--- src/rtl/sel_sort_engine.sv ---
// Selection-sort engine: sorts N words in place in an external single-port sync RAM.
// Latency: per row 2 + 2*(N-1-i) + (swap ? 2 : 0) + 1 cycles; 2 cycles start-to-done for N<=1.
// Backpressure: none; i_start is honoured only in IDLE, and o_busy marks a run in flight.
module sel_sort_engine #(
    parameter int SIZE_ADDR = 8,
    parameter int SIZE_DATA = 8
) (
    input  logic                 i_clk,
    input  logic                 i_rst_n,
    input  logic                 i_start,
    input  logic [SIZE_ADDR:0]   i_num_elems,
    input  logic                 i_descending,
    input  logic [SIZE_DATA-1:0] i_data_ram,
    output logic                 o_rd_en,
    output logic                 o_wr_en,
    output logic [SIZE_ADDR-1:0] o_addr_ram,
    output logic [SIZE_DATA-1:0] o_data_ram,
    output logic                 o_busy,
    output logic                 o_done,
    output logic [SIZE_ADDR:0]   o_swap_cnt
);

    typedef enum logic [3:0] {
        S_IDLE, S_RD_I, S_CAP_I, S_RD_J, S_CMP_J, S_WR_I, S_WR_M, S_NEXT_I, S_DONE
    } state_t;

    localparam logic [SIZE_ADDR:0] ONE = 1;
    localparam logic [SIZE_ADDR:0] TWO = 2;

    state_t               r_state;
    logic [SIZE_ADDR:0]   r_n;
    logic                 r_desc;
    logic [SIZE_ADDR:0]   r_i;
    logic [SIZE_ADDR:0]   r_j;
    logic [SIZE_ADDR:0]   r_min_addr;
    logic [SIZE_DATA-1:0] r_key;
    logic [SIZE_DATA-1:0] r_min_val;

    logic                 w_better;
    logic [SIZE_DATA-1:0] w_min_val_nx;
    logic [SIZE_ADDR:0]   w_min_addr_nx;
    logic [SIZE_ADDR:0]   w_i_inc;
    logic [SIZE_ADDR:0]   w_j_inc;
    logic                 w_last_j;
    logic                 w_last_i;

    // Strict comparison keeps the first occurrence of a tied extreme as the row minimum.
    always_comb begin
        w_better      = r_desc ? (i_data_ram > r_min_val) : (i_data_ram < r_min_val);
        w_min_val_nx  = w_better ? i_data_ram : r_min_val;
        w_min_addr_nx = w_better ? r_j : r_min_addr;
        w_i_inc       = r_i + ONE;
        w_j_inc       = r_j + ONE;
        w_last_j      = (r_j == r_n - ONE);
        w_last_i      = (r_i == r_n - TWO);
    end

    // FSM with registered RAM strobes: each strobe is loaded on the edge that enters the
    // state performing the access, so read data lands exactly in the following state.
    always_ff @(posedge i_clk or negedge i_rst_n) begin
        if (!i_rst_n) begin
            r_state    <= S_IDLE;
            r_n        <= '0;
            r_desc     <= 1'b0;
            r_i        <= '0;
            r_j        <= '0;
            r_min_addr <= '0;
            r_key      <= '0;
            r_min_val  <= '0;
            o_rd_en    <= 1'b0;
            o_wr_en    <= 1'b0;
            o_addr_ram <= '0;
            o_data_ram <= '0;
            o_busy     <= 1'b0;
            o_done     <= 1'b0;
            o_swap_cnt <= '0;
        end else begin
            o_rd_en <= 1'b0;
            o_wr_en <= 1'b0;
            o_done  <= 1'b0;
            case (r_state)
                S_IDLE: begin
                    if (i_start) begin
                        r_n        <= i_num_elems;
                        r_desc     <= i_descending;
                        o_swap_cnt <= '0;
                        r_i        <= '0;
                        o_busy     <= 1'b1;
                        if (i_num_elems <= ONE) begin
                            r_state <= S_DONE;
                        end else begin
                            r_state    <= S_RD_I;
                            o_rd_en    <= 1'b1;
                            o_addr_ram <= '0;
                        end
                    end
                end
                S_RD_I: begin
                    r_j        <= w_i_inc;
                    r_min_addr <= r_i;
                    r_state    <= S_CAP_I;
                end
                S_CAP_I: begin
                    r_key      <= i_data_ram;
                    r_min_val  <= i_data_ram;
                    r_state    <= S_RD_J;
                    o_rd_en    <= 1'b1;
                    o_addr_ram <= r_j[SIZE_ADDR-1:0];
                end
                S_RD_J: begin
                    r_state <= S_CMP_J;
                end
                S_CMP_J: begin
                    r_min_val  <= w_min_val_nx;
                    r_min_addr <= w_min_addr_nx;
                    if (w_last_j) begin
                        if (w_min_addr_nx != r_i) begin
                            r_state    <= S_WR_I;
                            o_wr_en    <= 1'b1;
                            o_addr_ram <= r_i[SIZE_ADDR-1:0];
                            o_data_ram <= w_min_val_nx;
                        end else begin
                            r_state <= S_NEXT_I;
                        end
                    end else begin
                        r_j        <= w_j_inc;
                        r_state    <= S_RD_J;
                        o_rd_en    <= 1'b1;
                        o_addr_ram <= w_j_inc[SIZE_ADDR-1:0];
                    end
                end
                S_WR_I: begin
                    r_state    <= S_WR_M;
                    o_wr_en    <= 1'b1;
                    o_addr_ram <= r_min_addr[SIZE_ADDR-1:0];
                    o_data_ram <= r_key;
                end
                S_WR_M: begin
                    o_swap_cnt <= o_swap_cnt + ONE;
                    r_state    <= S_NEXT_I;
                end
                S_NEXT_I: begin
                    if (w_last_i) begin
                        r_state <= S_DONE;
                    end else begin
                        r_i        <= w_i_inc;
                        r_state    <= S_RD_I;
                        o_rd_en    <= 1'b1;
                        o_addr_ram <= w_i_inc[SIZE_ADDR-1:0];
                    end
                end
                S_DONE: begin
                    o_done  <= 1'b1;
                    o_busy  <= 1'b0;
                    r_state <= S_IDLE;
                end
                default: r_state <= S_IDLE;
            endcase
        end
    end

endmodule

--- config.mk ---
export PLATFORM = ihp-sg13g2
export DESIGN_NAME = sel_sort_engine
export DESIGN_NICKNAME = d
export VERILOG_FILES = /design/src/rtl/sel_sort_engine.sv
export SDC_FILE = /design/constraint.sdc
export NUM_CORES = 1
export LEC_CHECK = 0
export ABC_AREA = 1
export BUFFER_PORTS_ARGS = -buffer_cell sg13g2_buf_4
export CORE_MARGIN = 17
export CORE_UTILIZATION = 50
export DETAILED_ROUTE_END_ITERATION = 8
export GPL_ROUTABILITY_DRIVEN = 0
export PLACE_DENSITY = 0.79
export REMOVE_ABC_BUFFERS = 1
export SLEW_MARGIN = 20
export SYNTH_ARGS = -nofsm -noshare
export SYNTH_HDL_FRONTEND = slang
export SYNTH_SLANG_ARGS = --single-unit
export TNS_END_PERCENT = 20
--- constraint.sdc ---
create_clock -name i_clk -period 1.8 [get_ports i_clk]
set_input_delay 0.27 -clock i_clk [delete_from_list [all_inputs] [get_ports i_clk]]
set_output_delay 0.27 -clock i_clk [all_outputs]
set_load 0.1 [all_outputs]
Word level (Yosys, flattened, before mapping)
Cells that the tools add are included.

Bits in registers: 86. Bits of input ports: 21. Output and inout port bits: 29. Word-level logic and storage cells: 93.

Add/subtract/negate cells: 5. Order comparisons: 3. Equal/unequal tests: 18. Multiplexer cells: 37. Reduce and logical (&&, ||, !) cells: 15.

Operators with widths (number): $pmux 9 s2 (4); $mux 8 (8); $pmux 8 s5 (1); $mux 9 (4); $pmux 4 s8 (1); $pmux 8 s2 (2); $add 9x1->9 const B (3); $eq 9x9->1 (2); $eq 4x3->1 const B (4); $mux 4 (4); $ne 2x2->1 const B (6); $reduce_bool 2->1 (6); $le 9x1->1 const B (1); $mux 1 (9); $ne 9x9->1 (1); $sub 9x1->9 const B (1); $sub 9x2->9 const B (1); $eq 4x2->1 const B (2); $gt 8x8->1 (1); $lt 8x8->1 (1); $reduce_and 2->1 (4); $reduce_and 3->1 (2); $reduce_and 5->1 (1); $reduce_bool 5->1 (1); 7 further kinds (8).

Longest topological paths before layout
Gate-level depths: netlist of the first run.

Depth in word-level cells: 7. Gate-level depth with buffers: 23. Depth with buffers taken out: 20.

Least setup slack after synthesis of the first run
Ideal clock, no wire load.

Kind: input-to-reg. Start point: input port i_data_ram[1]. End point: register o_data_ram[0]. Library setup time: 0.120 ns. Arrival: 1.641 ns. Data required time: 1.680 ns. Slack: 0.039 ns. Stages on the path: 20. Buffers on the path: 4. Cells stage by stage: buf_2 xor2_1 nor2_1 nor2b_1 nand2_1 nand2_1 nand2_1 nand2_2 buf_4 nand2b_1 nand2_1 xnor2_1 nand2_1 nor2_2 nand3_1 buf_4 nand3_1 buf_8 nand2_2 nand2_1.

Cells in the longest elaborated chain, start to end: 6. Elaborated cells between the ends (all ways): 11. Classes of those cells: order compare (2); eq/ne (2); mux (6); reduce/logical (1).

RTL lines: start, declared (line 13) `input logic [SIZE_DATA-1:0] i_data_ram,`; $lt 8x8->1 / $gt 8x8->1 (equally long branches) (line 49) `w_better = r_desc ? (i_data_ram > r_min_val) : (i_data_ram < r_min_val);`; $mux 1 (*) (line 49); $mux 9 / $mux 8 (equally long branches) (line 51, 50); $ne 9x9->1 / $mux 8 (equally long branches) (line 117) `if (w_min_addr_nx != r_i) begin`; $ne 2x2->1 (no line) / $mux 8 (equally long branches); $reduce_and 3->1 (no line) / $pmux 8 s2 (equally long branches); end signal, assigned (line 121) `o_data_ram <= w_min_val_nx;`; end signal, assigned (line 136) `o_data_ram <= r_key;`; end, declared (line 17) `output logic [SIZE_DATA-1:0] o_data_ram,`.

Mark *: on every way between the ends. The rest lies on a longest branch, timed or not. The select of a mux whose other input is x is not followed. A chain may end at the register's enable or synchronous reset.

Worst setup path in the final report of the first run
Start point: register r_min_val[4]. End point: register o_data_ram[6].

Cells in the longest elaborated chain, start to end: 6. Elaborated cells between the ends (all ways): 11. Classes of those cells: order compare (2); eq/ne (2); mux (6); reduce/logical (1).

RTL lines: start, declared (line 37) `logic [SIZE_DATA-1:0] r_min_val;`; start signal, assigned (line 105) `r_min_val <= i_data_ram;`; start signal, assigned (line 114) `r_min_val <= w_min_val_nx;`; $lt 8x8->1 / $gt 8x8->1 (equally long branches) (line 49); $mux 1 (*) (line 49); $mux 9 / $mux 8 (equally long branches) (line 51, 50); $ne 9x9->1 / $mux 8 (equally long branches) (line 117); $ne 2x2->1 (no line) / $mux 8 (equally long branches); $reduce_and 3->1 (no line) / $pmux 8 s2 (equally long branches).

Marked as above.

==> results of run 1 <==
==> power by group through the flow <==
stage | clock network [mW] | registers (mW) | logic, mW
2_1_floorplan | 0 | 4.82 | 2.43
5_1_grt | 2.07 | 4.25 | 5.59
3_3_place_gp | 0 | 4.15 | 4.65
6_report | 1.97 | 4.18 | 5.16
4_1_cts | 1.99 | 4.17 | 4.90
3_5_place_dp | 0 | 4.18 | 4.78
==> layout by cell type, fill, tap and decap left out, types with 5 or more instances in the layout <==
cell type	n
nand3_1	33
dfrbpq_2	6
buf_1	103
o21ai_1	79
inv_1	90
a21oi_1	39
buf_8	9
buf_2	8
nand2b_1	9
nor2b_1	6
buf_16	17
nor3_1	10
a22oi_1	22
nor2_2	13
dfrbpq_1	80
buf_4	53
nor2_1	67
inv_2	5
mux2_1	5
nand2_1	111
nand2_2	42
nand4_1	10
xnor2_1	35
==> per-stage QoR <==
step / util, % / instance area, µm² / TNS (ns)
5_1_grt: 64.1 / 12100 / -3.69
3_3_place_gp: 58.1 / 11000 / -1.61
6_report: 64.1 / 12100 / -0.262
3_5_place_dp: 58.1 / 11000 / -3.12
4_1_cts: 63.0 / 11900 / -0.204
2_1_floorplan: - / 9380 / -2.98
==> kinds of logic (layout without fill, tap and decap cells) <==
| family | Yosys count | in the layout | synth area share (%) |
|---|---|---|---|
| mux | 5 | 5 | 0.932 |
| buf+inv | 117 | 286 | 8.50 |
| flops | 86 | 86 | 43.3 |
| simple gates | 319 | 319 | 27.3 |
| compound gates | 145 | 145 | 14.2 |
| xor+xnor | 39 | 39 | 5.82 |
==> metal layers <==
metal | GRT usage (%) | wire [µm]
Metal4 | 0.374 | 1320
Metal5 | 0 | 21
Metal2 | 24.6 | 10900
Metal3 | 14.0 | 8720
==> worst reg2reg max path, stage delays in order, from the launching register on <==
cell	delay (ns)
dfrbpq_2	0.20
inv_4	0.03
nand2_2	0.03
o21ai_1	0.07
nor2_2	0.07
buf_1	0.09
nand2_2	0.06
nor2_2	0.06
nor2_1	0.05
nand2_2	0.05
nand2_2	0.07
buf_8	0.10
buf_2	0.08
nand2_2	0.03
nand3_1	0.07
nand2_1	0.05
nand3_1	0.09
nor2b_2	0.08
nand3_1	0.12
buf_2	0.12
buf_8	0.08
nand4_1	0.05
nand2_1	0.06
==> state kept, by name, summed over array words and instances (netlist names), 4 cells and up <==
name / flops
r_min_addr: 9
r_state: 4
r_key: 8
r_min_val: 8
r_j: 9
o_data_ram: 8
r_i: 9
o_addr_ram: 8
o_swap_cnt: 9
r_n: 9
==> cells in the mapped netlist (all sizes together) <==
| cell | n | area (µm²) |
|---|---|---|
| buf | 31 | 354 |
| nand2b | 13 | 134 |
| o21ai | 79 | 717 |
| nor3 | 11 | 107 |
| nand3 | 33 | 299 |
| a21oi | 40 | 368 |
| xnor2 | 35 | 508 |
| inv | 86 | 474 |
| xor2 | 4 | 58.1 |
| nor2 | 80 | 610 |
| nand4 | 10 | 109 |
| nor4 | 5 | 54.4 |
| a22oi | 22 | 239 |
| nor2b | 10 | 98.0 |
| mux2 | 5 | 90.7 |
| a21o | 1 | 12.7 |
| a221oi | 3 | 43.5 |
| dfrbpq | 86 | 4210 |
| and2 | 1 | 9.07 |
| nand2 | 153 | 1190 |
| and3 | 1 | 12.7 |
| nand3b | 2 | 25.4 |
==> path summary, 6_finish.rpt <==
check | depth (start not counted) | end | start | slack [ns]
hold / removal | 3 | r_n[5]$_DFFE_PN0P_ | i_num_elems[5] | 0.15
setup / recovery | 22 | o_data_ram[6]$_DFFE_PN0P_ | r_min_val[4]$_DFFE_PN0P_ | -0.04
hold reg to reg | 2 | o_addr_ram[0]$_DFFE_PN0P_ | o_addr_ram[0]$_DFFE_PN0P_ | 0.29
min in group asynchronous | 1 | r_i[6]$_DFFE_PN0P_ | i_rst_n | 0.18
max in group asynchronous | 3 | r_min_val[0]$_DFFE_PN0P_ | i_rst_n | 1.06
setup reg to reg | 22 | o_data_ram[6]$_DFFE_PN0P_ | r_min_val[4]$_DFFE_PN0P_ | -0.04
==> what timing repair did <==
item,CTS,global route
endpoints found under the setup margin,25,35
pin swaps,19,20
gates resized for setup,15,33
hold buffers,0,0
setup buffers,10,6
==> cell type report <==
class | instances | area share (%)
Multi-Input combinational cell | 508 | 39.6
Sequential cell | 86 | 34.8
Inverter | 86 | 3.98
Clock buffer | 17 | 6.18
Timing Repair Buffer | 173 | 15.0
Clock inverter | 10 | 0.449
==> impl_metrics.yaml, run 1 <==
clocking:
  cts_sinks: 86
  cts-root-buf: "buf_8"
  clk_path_buf_depth: 2
  clk_pin_slew_ns: 0.03
  clk_latency_ns: 0.31
  htreeDepth: 4
  cts_made_buffers: 17
  cts_tree: "done"
sta:
  relSlewSlack_pct: 81.6
  period_share_pct: 102
  hold_viol: 0
  max_freq_ghz: 0.543
  finClkSkew_ns: 0.0240
  period_minus_slack_ns: 1.84
  finalSetupViolations: 15
  worst_slew_pin_slew_ns: 0.462
  hold_slack_ns: 0.148
  fanout_violations: 1
  drv_slew: 0
  rsz0062_at_grt: "yes"
  fin_ws_ns: -0.0431
synthesis:
  ys_warn_count: 1
  synth-seq-area-share_pct: 43.3
  ys_seq_elements: 86
  synth_area_um2: 9730
  syn_avg_cell_area_um2: 13.7
  synth.distinct_cells: 32
  synth_cells: 711
floorplanning:
  dieArea_um2: 30100
  num_tap_cells: 0
  core_um2: 18900
  rows: 36
  initial_utilization_pct: 51.4
  die_y_um: 174
  die_w_um: 174
  io_pins: 50
final_layout:
  regArea_um2: 4220
  multiInputGateArea_um2: 4800
  drive_gt1_share_pct: 18.8
  nFillCells: 931
  synthToLayoutAreaGrowth_pct: 24.7
  finalNonFillerCells: 880
  nNetsFinal: 893
  num_antenna_cells: 0
grt:
  grtUsageTotal_pct: 9.42
  grt_pass1_wl_mm: 33.5
  grt_max_degree: 17
  antenna_found_initial: 0
  grt.overflow.total: 0
  grt_pass1_vias: 5267
place:
  place.port_buffers: 49
  place_ws_ns: -0.193
  dpl.hpwl_mm: 16.0
  dp_cells: 837
power:
  cellPowerDensity_nw_per_um2: 933
  cellInternalPower_mw: 7.08
  design_power_total_mw: 11.3
  power.share.clock_pct: 17.4
  p_leak_nw: 518
  ir_drop_mv: 28.4
  p_seq_share_pct: 37.0
  switching_share_pct: 37.4
  p_sw_mw: 4.24
  p_comb_share_pct: 45.6
drt:
  drtIter0Drc: 324
  wl_per_cell_um: 23.8
  routed_wl_mm: 20.9
  vias_per_cell: 6.14
  first_pass_iters: 5
  drtAntennaViolNets: 0
  drcViolationCount: 0
  num_vias: 5407
worst_setup_path:
  cp_max_fo: 8
  worstSetupPathType: "flip-flop to flip-flop"
  crit_chain: "inv_4 -> nand2_2 -> o21ai_1 -> nor2_2 -> buf_1 -> nand2_2 -> nor2_2 -> nor2_1 -> nand2_2 -> nand2_2 -> buf_8 -> buf_2 -> nand2_2 -> nand3_1 -> nand2_1 -> nand3_1 -> nor2b_2 -> nand3_1 -> buf_2 -> buf_8 -> nand4_1 -> nand2_1"
  cp_data_arrival_time_ns: 2.03
  crit_required_ns: 1.99
  cpMostUsedCell: "nand2_2"
  start_kind: "flip-flop"
  crit_path_top_delay_cell: "dfrbpq_2"
  endpoint_kind: "flip-flop"
  crit_buf_inv: 6
  cp_top_family: "simple AND/OR/NAND/NOR gates"
  max_stage_delay_ns: 0.20
flow_run:
  maxCapViolations: 0
status:
  violations: "max-fanout violations, negative setup slack"
  outcome: "finished with violations"
hold_path:
  hold_path.class: "primary input to flip-flop"
Note: power is estimated with default switching activity, not from simulation.
==> run 2, diff against run 1 <==
Settings changed: CORE_ASPECT_RATIO set to 1.2.
==> run 2 against run 1 <==
The flow still finishes with violations (max-fanout violations, negative setup slack); wire length decreased by 2.2%; first-iteration DRC count rose by 42%; worst setup slack got worse by 0.033 ns; critical path depth fell by 1; final area is 0.16% lower; register-to-register slack worse by 0.03 ns; largest power group unchanged.
==> impl_metrics.yaml, run 2 (synthesized netlist as in run 1, its figures left out) <==
power:
  cellPowerDensity_nw_per_um2: 926
  power.share.clock_pct: 17.5
  p_comb_share_pct: 45.2
  ir_drop_mv: 22.8
  p_sw_mw: 4.20
  switching_share_pct: 37.4
  p_seq_share_pct: 37.3
  p_leak_nw: 497
  cellInternalPower_mw: 7.03
grt:
  grtUsageTotal_pct: 9.49
  grt.overflow.total: 0
  grt_pass1_wl_mm: 33.1
  grt_pass1_vias: 5244
  grt_max_degree: 17
  antenna_found_initial: 0
sta:
  hold_viol: 0
  worst_slew_pin_slew_ns: 0.374
  fin_ws_ns: -0.0765
  fanout_violations: 1
  period_minus_slack_ns: 1.88
  drv_slew: 0
  finalSetupViolations: 16
  relSlewSlack_pct: 85.1
  max_freq_ghz: 0.533
  finClkSkew_ns: 0.00551
  period_share_pct: 104
  rsz0062_at_grt: "yes"
  tns_ns: -0.804
worst_setup_path:
  cpMostUsedCell: "nand2_2"
  r2r-start: "r_min_val[4]$_DFFE_PN0P_"
  crit_end: "o_data_ram[2]$_DFFE_PN0P_"
  startpoint: "r_min_val[4]$_DFFE_PN0P_"
  reg2reg_slack_ns: -0.08
  cp_max_fo: 8
  crit_required_ns: 1.98
  start_kind: "flip-flop"
  cp_data_arrival_time_ns: 2.05
  crit_path_top_delay_cell: "dfrbpq_2"
  worst-r2r-cell-count: 21
  rr_endpoint: "o_data_ram[2]$_DFFE_PN0P_"
  worstSetupPathType: "flip-flop to flip-flop"
  max_stage_delay_ns: 0.20
  crit_chain: "inv_4 -> nand2_2 -> o21ai_1 -> nor2_2 -> nor2b_2 -> nand2_2 -> nand2_2 -> nand2_2 -> nand2_2 -> buf_8 -> buf_1 -> nand2_2 -> nand2_2 -> xnor2_1 -> nand2_1 -> nor2_2 -> nand3_1 -> buf_1 -> buf_4 -> nand4_1 -> nand2_1"
  endpoint_kind: "flip-flop"
floorplanning:
  die_w_um: 161
  num_tap_cells: 0
  dieArea_um2: 30100
  initial_utilization_pct: 52.1
  die_y_um: 187
  io_pins: 50
  rows: 39
  core_um2: 18700
drt:
  routed_wl_mm: 20.5
  num_vias: 5402
  drtIter0Drc: 460
  first_pass_iters: 5
  drcViolationCount: 0
  wl_per_cell_um: 23.0
  vias_per_cell: 6.08
  drtAntennaViolNets: 0
final_layout:
  finalNonFillerCells: 889
  layout_commonest_cell: "nand2_1"
  postLayoutCellArea_um2: 12100
  layout_common_cells: "nand2_1 (118), buf_1 (111), inv_1 (91), o21ai_1 (79), dfrbpq_1 (79)"
  nFillCells: 951
  synthToLayoutAreaGrowth_pct: 24.5
  nNetsFinal: 902
  final_util_pct: 64.9
  num_antenna_cells: 0
  drive_gt1_share_pct: 17.7
clocking:
  cts-root-buf: "buf_8"
  cts_tree: "done"
  cts_made_buffers: 17
  cts_sinks: 86
  clk_latency_ns: 0.30
  clk_path_buf_depth: 2
  htreeDepth: 4
  clk_pin_slew_ns: 0.03
  ctsHoldBuffers: 0
place:
  dpl.hpwl_mm: 16.3
  place_ws_ns: -0.288
  place.port_buffers: 49
  placed_area_um2: 11100
  dp_cells: 854
status:
  outcome: "finished with violations"
  violations: "max-fanout violations, negative setup slack"
flow_run:
  maxCapViolations: 0
hold_path:
  hold_path.class: "primary input to flip-flop"
run 2: power groups by stage:
stage | Sequential (mW) | Combinational, mW | Clock, mW
finish | 4.19 | 5.08 | 1.96
global route | 4.25 | 5.54 | 2.07
CTS | 4.17 | 4.98 | 1.99
detailed placement | 4.18 | 4.82 | 0
global placement | 4.15 | 4.67 | 0
floorplan | 4.82 | 2.43 | 0
run 2: worst max-delay path, delay by kind of cell (launching register included):
kind | cells | cell delay (ns)
xor+xnor | 1 | 0.09
buf+inv | 5 | 0.41
compound gates | 1 | 0.08
flops | 1 | 0.20
simple gates | 14 | 0.98
run 2: how the worst min path moves through the flow:
| stage | depth (start not counted) | endpoint | startpoint |
|---|---|---|---|
| CTS | 3 | r_n[6]$_DFFE_PN0P_ | i_num_elems[6] |
| detailed placement | 2 | o_data_ram[4]$_DFFE_PN0P_ | o_data_ram[4]$_DFFE_PN0P_ |
| global route | 3 | r_n[6]$_DFFE_PN0P_ | i_num_elems[6] |
| finish | 3 | r_n[0]$_DFFE_PN0P_ | i_num_elems[0] |
| floorplan | 2 | o_done$_DFF_PN0_ | r_state[3]$_DFFE_PN0P_ |
| global placement | 1 | o_swap_cnt[8]$_DFFE_PN0P_ | o_swap_cnt[8]$_DFFE_PN0P_ |
run 2: per-layer routing:
metal	routed length (µm)	up-vias	global-route usage (%)
Metal5	44	-	0
Metal4	1580	4	0.413
Metal3	8090	250	13.2
Metal2	10800	2411	26.1
Metal1	-	2737	-
run 2: final cells by class:
| type | count | area (µm²) | area share (%) |
|---|---|---|---|
| Clock inverter | 10 | 54.4 | 0.449 |
| Inverter | 86 | 481 | 3.97 |
| Multi-Input combinational cell | 508 | 4770 | 39.4 |
| Clock buffer | 17 | 749 | 6.19 |
| Timing Repair Buffer | 182 | 1840 | 15.2 |
| Sequential cell | 86 | 4230 | 34.9 |
run 2: per-stage QoR:
stage,hold WS [ns],power (mW)
3_3_place_gp,0.279,8.82
2_1_floorplan,0.276,7.24
3_5_place_dp,0.280,9.00
5_1_grt,0.140,11.9
4_1_cts,0.135,11.1
6_report,0.155,11.2
run 2: timing repair:
action	in CTS	in global routing
endpoints found under the setup margin	25	39
pin swaps	13	15
endpoints found under the hold margin	0	0
resized for setup	15	18
setup buffers	5	3
